<file path="config.mk">
export PLATFORM = asap7
export DESIGN_NAME = wb_port_arbiter
export DESIGN_NICKNAME = d
export VERILOG_FILES = /design/src/rtl/wb_port_arbiter_pkg.sv /design/src/rtl/wb_pend_fifo.sv /design/src/rtl/wb_port_arbiter.sv
export SDC_FILE = /design/constraint.sdc
export NUM_CORES = 1
export LEC_CHECK = 0
export ABC_CLOCK_PERIOD_IN_PS = 290
export CAP_MARGIN = 30
export CORE_ASPECT_RATIO = 0.9
export CORE_MARGIN = 2.5
export CORE_UTILIZATION = 50
export CORNER = TC
export CTS_CLUSTER_DIAMETER = 5
export CTS_CLUSTER_SIZE = 20
export DETAILED_ROUTE_END_ITERATION = 16
export DONT_BUFFER_PORTS = 1
export PLACE_DENSITY = 0.72
export SLEW_MARGIN = 10
export SYNTH_ARGS = -nofsm -noshare
export SYNTH_HDL_FRONTEND = slang
export SYNTH_SLANG_ARGS = --single-unit
export TNS_END_PERCENT = 30
</file>
<file path="constraint.sdc">
# times in ps, capacitances in fF
create_clock -name i_clk -period 290 [get_ports i_clk]
set_input_delay 43.5 -clock i_clk [delete_from_list [all_inputs] [get_ports i_clk]]
set_output_delay 43.5 -clock i_clk [all_outputs]
set_load 0.5 [all_outputs]
</file>
<file path="src/rtl/wb_port_arbiter_pkg.sv">
// Shared widths and FSM encodings for the register-file write-port arbiter.
package wb_port_arbiter_pkg;

    localparam int WBA_WORD_LEN     = 32;
    localparam int WBA_REG_ADDR_LEN = 5;
    localparam int WBA_STARVE_CNT_W = 4;

    typedef enum logic [0:0] {
        WBA_NORMAL = 1'b0,
        WBA_STALL  = 1'b1
    } wba_state_e;

    typedef struct packed {
        logic [WBA_REG_ADDR_LEN-1:0] dest;
        logic [WBA_WORD_LEN-1:0]     data;
    } wba_entry_t;

endpackage

</file>
<file path="src/rtl/wb_pend_fifo.sv">
// Pending long-latency result FIFO; the head is visible without popping.
module wb_pend_fifo #(
    parameter int FIFO_DEPTH = 2,
    parameter int WIDTH      = 37
) (
    input  logic             i_clk,
    input  logic             i_rst,
    input  logic             i_push,
    input  logic [WIDTH-1:0] i_push_data,
    input  logic             i_pop,
    output logic             o_full,
    output logic             o_empty,
    output logic [WIDTH-1:0] o_head
);

    localparam int PTR_W = (FIFO_DEPTH > 1) ? $clog2(FIFO_DEPTH) : 1;
    localparam int CNT_W = PTR_W + 1;

    logic [WIDTH-1:0] mem_r [FIFO_DEPTH];
    logic [PTR_W-1:0] wr_ptr_r;
    logic [PTR_W-1:0] rd_ptr_r;
    logic [CNT_W-1:0] count_r;
    logic             push_ok_s;
    logic             pop_ok_s;

    // Qualify push/pop against the occupancy seen at the start of the cycle.
    always_comb begin
        o_full    = (count_r == CNT_W'(FIFO_DEPTH));
        o_empty   = (count_r == {CNT_W{1'b0}});
        push_ok_s = i_push & ~o_full;
        pop_ok_s  = i_pop & ~o_empty;
        o_head    = mem_r[rd_ptr_r];
    end

    // Pointer and occupancy tracking; depth is a power of two so pointers wrap naturally.
    always_ff @(posedge i_clk) begin
        if (i_rst) begin
            wr_ptr_r <= {PTR_W{1'b0}};
            rd_ptr_r <= {PTR_W{1'b0}};
            count_r  <= {CNT_W{1'b0}};
        end else begin
            if (push_ok_s) begin
                wr_ptr_r <= wr_ptr_r + PTR_W'(1);
            end
            if (pop_ok_s) begin
                rd_ptr_r <= rd_ptr_r + PTR_W'(1);
            end
            case ({push_ok_s, pop_ok_s})
                2'b10:   count_r <= count_r + CNT_W'(1);
                2'b01:   count_r <= count_r - CNT_W'(1);
                default: count_r <= count_r;
            endcase
        end
    end

    // Entry storage; contents are don't-care until counted as valid.
    always_ff @(posedge i_clk) begin
        if (push_ok_s) begin
            mem_r[wr_ptr_r] <= i_push_data;
        end
    end

endmodule

</file>
<file path="src/rtl/wb_port_arbiter.sv">
// Register-file write-port arbiter: pipeline write-back has priority, long-latency
// results queue and drain into free slots, with a one-cycle stall against starvation.
module wb_port_arbiter
    import wb_port_arbiter_pkg::*;
#(
    parameter int WORD_LEN     = WBA_WORD_LEN,
    parameter int REG_ADDR_LEN = WBA_REG_ADDR_LEN,
    parameter int FIFO_DEPTH   = 2,
    parameter int STARVE_LIMIT = 4
) (
    input  logic                    i_clk,
    input  logic                    i_rst,
    input  logic                    i_wb_valid,
    input  logic                    i_wb_reg_wr_en,
    input  logic                    i_wb_mem_rd_en,
    input  logic [WORD_LEN-1:0]     i_wb_mem_data,
    input  logic [WORD_LEN-1:0]     i_wb_alu_result,
    input  logic [REG_ADDR_LEN-1:0] i_wb_dest,
    input  logic                    i_lu_valid,
    input  logic [REG_ADDR_LEN-1:0] i_lu_dest,
    input  logic [WORD_LEN-1:0]     i_lu_data,
    output logic                    o_lu_ready,
    output logic                    o_rf_wr_en,
    output logic [REG_ADDR_LEN-1:0] o_rf_wr_addr,
    output logic [WORD_LEN-1:0]     o_rf_wr_data,
    output logic                    o_stall
);

    localparam int                          ENTRY_W   = REG_ADDR_LEN + WORD_LEN;
    localparam logic [WBA_STARVE_CNT_W-1:0] LIMIT_C   = WBA_STARVE_CNT_W'(STARVE_LIMIT);

    wba_state_e                  state_r;
    wba_state_e                  state_nxt_s;
    logic [WBA_STARVE_CNT_W-1:0] starve_cnt_r;
    logic [WBA_STARVE_CNT_W-1:0] starve_cnt_nxt_s;
    logic                        stall_s;
    logic                        pw_s;
    logic                        pop_s;
    logic                        push_s;
    logic                        full_s;
    logic                        empty_s;
    logic [WORD_LEN-1:0]         wb_data_s;
    logic [ENTRY_W-1:0]          push_entry_s;
    logic [ENTRY_W-1:0]          head_s;
    logic                        rf_wr_en_r;
    logic [REG_ADDR_LEN-1:0]     rf_wr_addr_r;
    logic [WORD_LEN-1:0]         rf_wr_data_r;

    wb_pend_fifo #(
        .FIFO_DEPTH (FIFO_DEPTH),
        .WIDTH      (ENTRY_W)
    ) u_pend_fifo (
        .i_clk       (i_clk),
        .i_rst       (i_rst),
        .i_push      (push_s),
        .i_push_data (push_entry_s),
        .i_pop       (pop_s),
        .o_full      (full_s),
        .o_empty     (empty_s),
        .o_head      (head_s)
    );

    // Source selection: a stalled or r0-bound pipeline slot counts as free.
    always_comb begin
        pw_s = i_wb_valid & i_wb_reg_wr_en
             & (i_wb_dest != {REG_ADDR_LEN{1'b0}}) & ~stall_s;
        if (i_wb_mem_rd_en) begin
            wb_data_s = i_wb_mem_data;
        end else begin
            wb_data_s = i_wb_alu_result;
        end
        pop_s        = ~pw_s & ~empty_s;
        // r0 results are accepted but dropped so they never occupy an entry.
        push_s       = i_lu_valid & ~full_s & (i_lu_dest != {REG_ADDR_LEN{1'b0}});
        push_entry_s = {i_lu_dest, i_lu_data};
    end

    assign o_lu_ready = ~full_s;

    // Starvation count: grows only while a NORMAL cycle leaves a waiting head blocked.
    always_comb begin
        starve_cnt_nxt_s = starve_cnt_r;
        if (empty_s || pop_s) begin
            starve_cnt_nxt_s = {WBA_STARVE_CNT_W{1'b0}};
        end else if (state_r == WBA_NORMAL) begin
            starve_cnt_nxt_s = starve_cnt_r + WBA_STARVE_CNT_W'(1);
        end else begin
            starve_cnt_nxt_s = starve_cnt_r;
        end
    end

    // Starvation counter register.
    always_ff @(posedge i_clk) begin
        if (i_rst) begin
            starve_cnt_r <= {WBA_STARVE_CNT_W{1'b0}};
        end else begin
            starve_cnt_r <= starve_cnt_nxt_s;
        end
    end

    // FSM state register.
    always_ff @(posedge i_clk) begin
        if (i_rst) begin
            state_r <= WBA_NORMAL;
        end else begin
            state_r <= state_nxt_s;
        end
    end

    // FSM next state: stall begins at the edge where the count reaches the limit.
    always_comb begin
        state_nxt_s = WBA_NORMAL;
        case (state_r)
            WBA_NORMAL: begin
                if (starve_cnt_nxt_s == LIMIT_C) begin
                    state_nxt_s = WBA_STALL;
                end else begin
                    state_nxt_s = WBA_NORMAL;
                end
            end
            WBA_STALL: state_nxt_s = WBA_NORMAL;
            default:   state_nxt_s = WBA_NORMAL;
        endcase
    end

    // FSM outputs.
    always_comb begin
        stall_s = 1'b0;
        case (state_r)
            WBA_NORMAL: stall_s = 1'b0;
            WBA_STALL:  stall_s = 1'b1;
            default:    stall_s = 1'b0;
        endcase
    end

    assign o_stall = stall_s;

    // Write-port registers; address and data hold across idle slots.
    always_ff @(posedge i_clk) begin
        if (i_rst) begin
            rf_wr_en_r   <= 1'b0;
            rf_wr_addr_r <= {REG_ADDR_LEN{1'b0}};
            rf_wr_data_r <= {WORD_LEN{1'b0}};
        end else if (pw_s) begin
            rf_wr_en_r   <= 1'b1;
            rf_wr_addr_r <= i_wb_dest;
            rf_wr_data_r <= wb_data_s;
        end else if (pop_s) begin
            rf_wr_en_r   <= 1'b1;
            rf_wr_addr_r <= head_s[ENTRY_W-1:WORD_LEN];
            rf_wr_data_r <= head_s[WORD_LEN-1:0];
        end else begin
            rf_wr_en_r   <= 1'b0;
        end
    end

    assign o_rf_wr_en   = rf_wr_en_r;
    assign o_rf_wr_addr = rf_wr_addr_r;
    assign o_rf_wr_data = rf_wr_data_r;

endmodule

</file>
==> results of run 1 <==
[worst min path at each step]
stage	from	endpoint	slack, ps	cells after the start
2_1_floorplan	i_lu_data[0]	u_pend_fifo.mem_r[0][0]$_DFFE_PP_	52	1
6_report	i_wb_alu_result[15]	o_rf_wr_data[15]$_SDFFE_PP0P_	4	3
3_5_place_dp	i_lu_data[22]	u_pend_fifo.mem_r[0][22]$_DFFE_PP_	52	1
5_1_grt	i_wb_alu_result[16]	o_rf_wr_data[16]$_SDFFE_PP0P_	0.03	3
3_3_place_gp	i_lu_data[24]	u_pend_fifo.mem_r[0][24]$_DFFE_PP_	52	1
4_1_cts	i_lu_data[2]	u_pend_fifo.mem_r[0][2]$_DFFE_PP_	0.3	3
[area by class of cell]
cell class	count	area (µm²)	share of cell area
clock buffer	29	5.03	0.0479
clock inverter	3	0.219	0.00208
inverter	85	3.72	0.0354
multi-input combinational	473	46.2	0.440
sequential	122	35.6	0.339
tap	92	2.68	0.0255
timing repair buffer	147	11.6	0.110
[power by group through the flow]
stage | registers, µW | logic [µW] | clock network [µW]
after floorplan | 680 | 322 | 0
after global placement | 684 | 342 | 0
after detailed placement | 685 | 347 | 0
after CTS | 671 | 391 | 552
after global routing | 675 | 417 | 571
final | 671 | 397 | 549
[through the flow]
step / power [µW] / instances
2_1_floorplan: 1000 / 736
3_3_place_gp: 1030 / 790
3_5_place_dp: 1030 / 790
4_1_cts: 1610 / 925
5_1_grt: 1660 / 951
6_report: 1620 / 951
[flip-flops by register name, indices dropped and copies added (netlist names), named ones only]
signal and count:
u_pend_fifo.count_r 2, o_rf_wr_data 32, o_rf_wr_addr 5, u_pend_fifo.rd_ptr_r 1, o_rf_wr_en 1, u_pend_fifo.wr_ptr_r 1
u_pend_fifo.mem_r 74, starve_cnt_r 4, state_r 1
[cells in the mapped netlist (2+ instances only)]
library cell,number
OR5x1,2
OR3x1,39
INVx1,85
AO21x2,10
AO21x1,63
BUFx3,3
AOI21x1,38
OAI22x1,2
AND4x1,2
AND2x2,108
AO32x1,3
NOR2x1,4
XOR2x2,2
NAND2x1,40
AND2x4,2
OA211x2,34
AND3x1,5
BUFx2,47
OA21x2,113
BUFx6f,5
DFFHQNx1,122
[placed cells by master, fill, tap and decap left out, types with 2 or more instances in the layout]
cell	netlist	final
AND2x2	108	108
AND2x4	2	2
AND3x1	5	5
AND4x1	2	2
AO21x1	63	63
AO21x2	10	10
AO32x1	3	3
AOI21x1	38	38
BUFx10	0	20
BUFx2	47	131
BUFx3	3	8
BUFx4f	1	6
BUFx6f	5	10
DFFHQNx1	122	120
INVx1	85	85
INVx3	0	3
NAND2x1	40	40
NOR2x1	4	4
OA211x2	34	34
OA21x2	113	113
OAI22x1	2	2
OR3x1	39	39
OR5x1	2	2
XOR2x2	2	2
[cells by family after synthesis]
kind of cell | share of synthesized area
AOI/OAI and AO/OA | 0.305
and+or+nand+nor | 0.204
buffers and inverters | 0.0917
DFF | 0.395
xor gates and xnor gates | 0.00356
[metal layers]
| layer | wire (µm) | track usage | vias up |
|---|---|---|---|
| M6 | 0 | 0 | 0 |
| M1 | - | - | 2666 |
| M5 | 154 | 0.0365 | 0 |
| M3 | 957 | 0.141 | 490 |
| M7 | 0 | 0 | - |
| M4 | 331 | 0.0468 | 102 |
| M2 | 812 | 0.163 | 3574 |
[worst max-delay path: stages (launching register included)]
cell      delay [ps]
DFFHQNx1          70
INVx1             21
OA211x2           56
AND2x4            58
AO21x2            35
BUFx2             17
==> results.toml, run 1 <==
[run_status]
run_status = "completed"

[placed_design]
gp_congestion = 0.532
port_buffers = 0
place_area_um2 = 90.4
dp_slack_ps = 16.4
hpwl_um = 1560

[synth]
yosysUniqueCellTypes = 28
synth_nets = 848
yosys.area.top_type = "DFFHQNx1"
syn_area_um2 = 90.0
synthArstFlopShare = 0
synth.area.top_cells = "DFFHQNx1 40%, OA21x2 13%, AND2x2 10%"
avgSynthCellArea_um2 = 0.122
synth_cells = 736
yosysWarnings = 1
ys_seq_elements = 122
synth_top_cell_area_share = 0.395
synth_seq_area_share = 0.395
synth_ff_type = "DFFHQNx1"

[setup_path]
r2r-start = "u_pend_fifo.count_r[0]$_SDFFE_PP0P_"
end_kind = "register"
path_max_fanout = 38
regToRegSetupSlack_ps = 9
crit_start = "u_pend_fifo.count_r[0]$_SDFFE_PP0P_"
crit_type = "reg2reg"
crit_path_end = "u_pend_fifo.mem_r[0][26]$_DFFE_PP_"
critPathRequiredTime_ps = 360
crit_arrival_ps = 351
reg2reg_to = "u_pend_fifo.mem_r[0][26]$_DFFE_PP_"
reg2reg_depth = 5
cp-start-kind = "register"

[clock_network]
clkSlewWorstSetupHoldPaths_ps = 15
clk_path_buf_depth = 2
cts_setup_buffers = 0
clock_sinks = 122
cts_tree = "done"
cts.repair.resized = 0
clk_root_buffer_cell = "BUFx4"
insertion_delay_ps = 83
ctsHoldBuffers = 103
numCtsBuffers = 17
htree_levels = 4

[timing]
period_share = 0.970
min_period_ps = 281
finalHoldViolCount = 0
fin_setup_tns_ps = 0
fmax_mhz = 3550
max_slew_margin = 0.610
fin_hold_ws_ps = 3.90
setup_slack_ps = 8.63
tightest_slew_ps = 125
rsz0062_at_grt = "false"
finalSetupViolCount = 0
slew_violations = 0
clock-skew-final_ps = 5.15

[power_and_ir_drop]
power_density_nw_per_um2 = 15400
p_switching_uw = 419
combinationalPowerShare = 0.246
p_int_uw = 1200
p_leak_uw = 0.0961
seq_power_share = 0.415
p_clk_frac = 0.339
peakVddDrop_mv = 6.06
switching_share = 0.259

[grt]
grt_overflow = 0
grt_max_degree = 44
gr-usage-all-layers = 0.0786
grt_pass1_vias = 6322
grt_pass1_wl_um = 3370

[floorplanning]
start_util = 0.514
ios = 152
std_cell_rows = 46
die_width_um = 19.1
die_h_um = 17.7
core_area_um2 = 175
dieArea_um2 = 339

[route]
num_vias = 6832
viasPerCell = 7.18
avgRoutedWirePerCell_um = 2.37
initialDrtViolationCount = 100
firstDrtPassIters = 3
antenna_left = 0
wirelength_um = 2260
remaining_drc_errors = 0

[final_layout]
antennaDiodeCount = 0
layout.nets = 958
fillers = 869
fin_area_um2 = 105
area_growth_pct = 16.7
drive_gt1_frac = 0.526
fin_util = 0.600

[job]
maxCapViolCount = 0

[worst_hold_path]
worstHoldPathType = "in2reg"
Power figures use the tool's default switching activity.
==> run 2, diff against run 1 <==
- ABC_CLOCK_PERIOD_IN_PS: 290 -> 230
- PLACE_DENSITY: 0.72 -> 0.74
- clock period: 290 -> 230 ps (I/O delays scaled with it)
==> run 2 against run 1 <==
First-iteration DRC count up 55%; worst setup slack worse by 19 ps; die area unchanged; sequential cell count unchanged; the run now ends with negative setup slack unresolved; via count up 3.1%; clock skew down 0.35 ps; highest routed layer unchanged; power up 25%; wire length up 3.1%; sequential share of layout area down 1.1 points; hold slack better by 5.4 ps; register-to-register slack worse by 19 ps.
==> results.toml, run 2 (synthesis results as in run 1) <==
[route]
viasPerCell = 7.12
remaining_drc_errors = 0
antenna_left = 0
firstDrtPassIters = 4
num_vias = 7044
initialDrtViolationCount = 155
avgRoutedWirePerCell_um = 2.35
wirelength_um = 2330

[setup_path]
r2r-start = "u_pend_fifo.count_r[0]$_SDFFE_PP0P_"
end_kind = "register"
path_max_fanout = 28
crit_arrival_ps = 315
critPathRequiredTime_ps = 305
cp-start-kind = "register"
crit_type = "reg2reg"
reg2reg_depth = 5
crit_path_end = "u_pend_fifo.mem_r[1][25]$_DFFE_PP_"
reg2reg_to = "u_pend_fifo.mem_r[1][25]$_DFFE_PP_"
regToRegSetupSlack_ps = -10
crit_start = "u_pend_fifo.count_r[0]$_SDFFE_PP0P_"

[grt]
gr-usage-all-layers = 0.0808
grt_max_degree = 66
grt_overflow = 0
grt_pass1_wl_um = 3500
grt_pass1_vias = 6609

[power_and_ir_drop]
peakVddDrop_mv = 6.31
seq_power_share = 0.418
p_switching_uw = 529
p_int_uw = 1500
power_density_nw_per_um2 = 18700
fin_total_pwr_uw = 2020
p_leak_uw = 0.101
combinationalPowerShare = 0.248
p_clk_frac = 0.334
switching_share = 0.261

[clock_network]
cts_tree = "done"
clk_path_buf_depth = 2
clk_root_buffer_cell = "BUFx4"
insertion_delay_ps = 83
numCtsBuffers = 17
clock_sinks = 122
clkSlewWorstSetupHoldPaths_ps = 15
htree_levels = 4

[timing]
period_share = 1.04
rsz0062_at_grt = "true"
fmax_mhz = 4170
setup_slack_ps = -10.1
min_period_ps = 240
slew_violations = 0
tightest_slew_ps = 100
finalHoldViolCount = 0
clock-skew-final_ps = 4.80
finalSetupViolCount = 22
max_slew_margin = 0.687

[floorplanning]
die_h_um = 17.7
std_cell_rows = 46
ios = 152
dieArea_um2 = 339
die_width_um = 19.1
start_util = 0.514
core_area_um2 = 175

[final_layout]
antennaDiodeCount = 0
fin_util = 0.620
final_cell_mix = "159 x BUFx2, 119 x DFFHQNx1, 113 x OA21x2"
multiInputGateArea_um2 = 46.3
fillers = 881
largest_reg_flops = 74
seqCellArea_um2 = 35.6
area_growth_pct = 20.5
layout.nets = 997
largest_register = "u_pend_fifo.mem_r"
mostFrequentLayoutCell = "BUFx2"
drive_gt1_frac = 0.553

[worst_hold_path]
worstHoldPathType = "in2reg"
hold_path_depth = 4

[placed_design]
dp_slack_ps = -8.45
port_buffers = 0
gp_congestion = 0.540
hpwl_um = 1630

[job]
maxCapViolCount = 0

[run_status]
violations = "negative setup slack"
run_status = "finished, violations left"
==> run 2: cell types whose count changed in the layout (fill, tap and decap cells not counted), sizes merged <==
| cell | previous run | this run |
|---|---|---|
| BUF | 176 | 214 |
| INV | 88 | 89 |
==> run 2: stage by stage <==
| stage | hold slack (ps) | instances | TNS [ps] | cell area [µm²] |
|---|---|---|---|---|
| after floorplan | 42.7 | 736 | -338 | 90.8 |
| after global placement | 43.0 | 801 | -8.14 | 91.4 |
| after detailed placement | 43.1 | 801 | -19.1 | 91.4 |
| after CTS | 5.91 | 989 | -7.41 | 108 |
| after global routing | 4.41 | 990 | -175 | 108 |
| final | 9.28 | 990 | -106 | 108 |
==> run 2: critical path, stage by stage (launching register included) <==
cell and delay [ps]:
DFFHQNx1 67, BUFx3 31, AO221x1 36, BUFx6f 27, OR3x1 37, OA21x2 19
==> run 2: cell type report <==
type | instances | area share
multi-input cells | 473 | 0.427
flip-flops and latches | 122 | 0.328
repair buffers | 186 | 0.138
clock buffers | 28 | 0.0445
inverters | 85 | 0.0345
well taps | 92 | 0.0247
clock inverters | 4 | 0.00269
==> run 2: what timing repair did <==
action | CTS | global route
hold buffers | 155 | 0
endpoints found under the setup margin | 1 | 102
setup buffers | 1 | 1
hold endpoints to repair | 118 | 0
gates resized for setup | 2 | 10
==> run 2: metal layers <==
metal,part of all wire,wire length [µm],vias up,GRT usage
M1,-,-,2744,-
M2,0.37,864,3707,0.174
M3,0.44,1020,476,0.148
M4,0.13,307,117,0.0416
M5,0.056,131,0,0.0326
M6,0,0,0,0
M7,0,0,-,0
==> run 2: worst min-delay path by stage <==
stage / from / endpoint / slack (ps)
6_report: i_lu_data[3] / u_pend_fifo.mem_r[0][3]$_DFFE_PP_ / 9
5_1_grt: i_lu_data[8] / u_pend_fifo.mem_r[0][8]$_DFFE_PP_ / 4
4_1_cts: i_lu_data[11] / u_pend_fifo.mem_r[0][11]$_DFFE_PP_ / 6
3_5_place_dp: i_lu_data[7] / u_pend_fifo.mem_r[0][7]$_DFFE_PP_ / 43
3_3_place_gp: i_lu_data[22] / u_pend_fifo.mem_r[0][22]$_DFFE_PP_ / 43
2_1_floorplan: i_lu_data[0] / u_pend_fifo.mem_r[0][0]$_DFFE_PP_ / 43
==> run 2: power groups by stage <==
| stage | sequential (µW) | clock, µW | combinational [µW] |
|---|---|---|---|
| detailed placement | 864 | 0 | 447 |
| global placement | 862 | 0 | 440 |
| finish | 846 | 675 | 502 |
| global route | 851 | 697 | 528 |
| floorplan | 858 | 0 | 413 |
| CTS | 846 | 679 | 498 |
==> run 3, diff against run 2 <==
- PLACE_DENSITY: 0.74 -> default
- PLACE_DENSITY_LB_ADDON: default -> 0.15
==> run 3 against run 2 <==
The flow still finishes with violations (negative setup slack); hold slack worse by 5.1 ps; die area stayed put; critical path depth stayed put; final area is 2.4% higher; worst setup slack worse by 3.9 ps; sequential cell count stayed put; clock-buffer cell count is 5 lower; register-to-register slack worse by 4 ps; via count is 1.0% higher; critical endpoint is now u_pend_fifo.wr_ptr_r$_SDFFE_PP0P_; largest power group unchanged.
==> results.toml, run 3 (synthesis results as in run 1) <==
[power_and_ir_drop]
peakVddDrop_mv = 6.65
p_leak_uw = 0.105
power_density_nw_per_um2 = 19300
fin_total_pwr_uw = 2140

[run_status]
run_status = "finished, violations left"
violations = "negative setup slack"

[route]
drt-m2-wl_um = 941
num_vias = 7117
firstDrtPassIters = 4
remaining_drc_errors = 0
avgRoutedWirePerCell_um = 2.34
viasPerCell = 7.13
initialDrtViolationCount = 151
route.m3.wl_um = 968
wirelength_um = 2330
wl_m4_um = 300
antenna_left = 0

[setup_path]
cp_cell_sequence = "INVx2 > OA211x2 > BUFx6f > AND2x6 > OA21x2"
path_max_fanout = 19
cp_top_family = "compound AO/OA/AOI/OAI gates"
reg2reg_depth = 5
critPathRequiredTime_ps = 300
reg2reg_to = "u_pend_fifo.wr_ptr_r$_SDFFE_PP0P_"
cp-start-kind = "register"
critPathBufInv = 2
crit_arrival_ps = 314
crit_type = "reg2reg"
end_kind = "register"
regToRegSetupSlack_ps = -14
cp.depth = 5
cpPeakStageDelay_ps = 74
crit_slowest_cell = "DFFHQNx2"
r2r-start = "u_pend_fifo.count_r[0]$_SDFFE_PP0P_"

[clock_network]
cts_tree = "done"
numCtsBuffers = 17
clk_root_buffer_cell = "BUFx4"
insertion_delay_ps = 86
clock_sinks = 122
clk_path_buf_depth = 2
htree_levels = 4
clkSlewWorstSetupHoldPaths_ps = 15

[worst_hold_path]
worstHoldStart = "i_lu_valid"
hold_path_depth = 4
min_to = "u_pend_fifo.count_r[0]$_SDFFE_PP0P_"
worstHoldPathType = "in2reg"

[floorplanning]
std_cell_rows = 46
ios = 152
die_h_um = 17.7
start_util = 0.514
die_width_um = 19.1
dieArea_um2 = 339
core_area_um2 = 175

[job]
maxCapViolCount = 0

[timing]
setup_slack_ps = -14.0
fmax_mhz = 4100
slew_violations = 0
min_period_ps = 244
period_share = 1.06
max_slew_margin = 0.716
tightest_slew_ps = 90.8
finalHoldViolCount = 0
clock-skew-final_ps = 7.44
rsz0062_at_grt = "true"
finalSetupViolCount = 84

[grt]
grt_overflow = 0
grt_pass1_wl_um = 3460
grt_max_degree = 41
gr-usage-all-layers = 0.0799
grt_pass1_vias = 6335

[placed_design]
place_area_um2 = 92.0
hpwl_um = 1620
port_buffers = 0
gp_congestion = 0.553
dp_slack_ps = -14.1

[final_layout]
largest_register = "u_pend_fifo.mem_r"
fillers = 897
final_cell_mix = "155 x BUFx2, 118 x DFFHQNx1, 113 x OA21x2"
fin_area_um2 = 111
area_growth_pct = 23.5
seqCellArea_um2 = 35.6
multiInputGateArea_um2 = 47.0
drive_gt1_frac = 0.562
antennaDiodeCount = 0
largest_reg_flops = 74
mostFrequentLayoutCell = "BUFx2"
fin_util = 0.635
layout.nets = 1005
==> run 3: cell count changes in the layout (fill, tap and decap cells not counted), sizes merged <==
cell  delta
INV      +5
AND2     +2
BUF      +1
==> run 3: power by group <==
group / internal [µW] / leakage (µW) / switching, µW
registers: 794 / 0.0279 / 52.7
clock network: 498 / 0.00890 / 285
logic: 289 / 0.0687 / 225
==> run 3: repair_timing <==
action | 4_1_cts | 5_1_grt
setup endpoints to repair | 55 | 109
hold buffers | 155 | 0
resized for setup | 4 | 20
setup buffers | 1 | 3
cloned | 0 | 4
pin swaps | 0 | 39
hold endpoints to repair | 116 | 0
==> run 3: layout make-up <==
| class | instances | share of cell area |
|---|---|---|
| Clock buffer | 23 | 0.0468 |
| Sequential cell | 122 | 0.321 |
| Inverter | 85 | 0.0337 |
| Tap cell | 92 | 0.0241 |
| Multi-Input combinational cell | 475 | 0.423 |
| Timing Repair Buffer | 192 | 0.144 |
| Clock inverter | 9 | 0.00735 |
==> run 3: metal layers <==
metal / share of wire / vias up / track usage
M3: 0.42 / 463 / 0.138
M7: 0 / - / 0
M1: - / 2762 / -
M4: 0.13 / 107 / 0.0409
M2: 0.40 / 3785 / 0.183
M5: 0.052 / 0 / 0.0317
M6: 0 / 0 / 0
==> run 3: worst reg2reg max path, delay by kind of cell, from the launching register on <==
family                 cells  stage delay, ps
and+or+nand+nor            1              33
DFF                        1              74
AOI/OAI and AO/OA          2              79
buffers and inverters      2              44
==> run 3: worst max path at each step <==
stage                                        startpoint                            endpoint  slack [ps]
floorplan                                  i_lu_dest[2]  u_pend_fifo.mem_r[0][25]$_DFFE_PP_         -10
global placement                           i_lu_dest[2]  u_pend_fifo.mem_r[0][31]$_DFFE_PP_         -12
detailed placement                         i_lu_dest[2]  u_pend_fifo.mem_r[0][28]$_DFFE_PP_         -14
CTS                 u_pend_fifo.count_r[1]$_SDFFE_PP0P_                          o_lu_ready          -6
global route        u_pend_fifo.count_r[0]$_SDFFE_PP0P_  u_pend_fifo.mem_r[1][27]$_DFFE_PP_         -18
finish              u_pend_fifo.count_r[0]$_SDFFE_PP0P_   u_pend_fifo.wr_ptr_r$_SDFFE_PP0P_         -14
==> run 3: stage by stage <==
step	std cells	hold WS (ps)	setup TNS, ps
after floorplan	736	42.7	-338
after global placement	803	42.9	-743
final	998	4.22	-672
after global routing	998	0.392	-1065
after detailed placement	803	43.2	-896
after CTS	991	5.15	-14.4
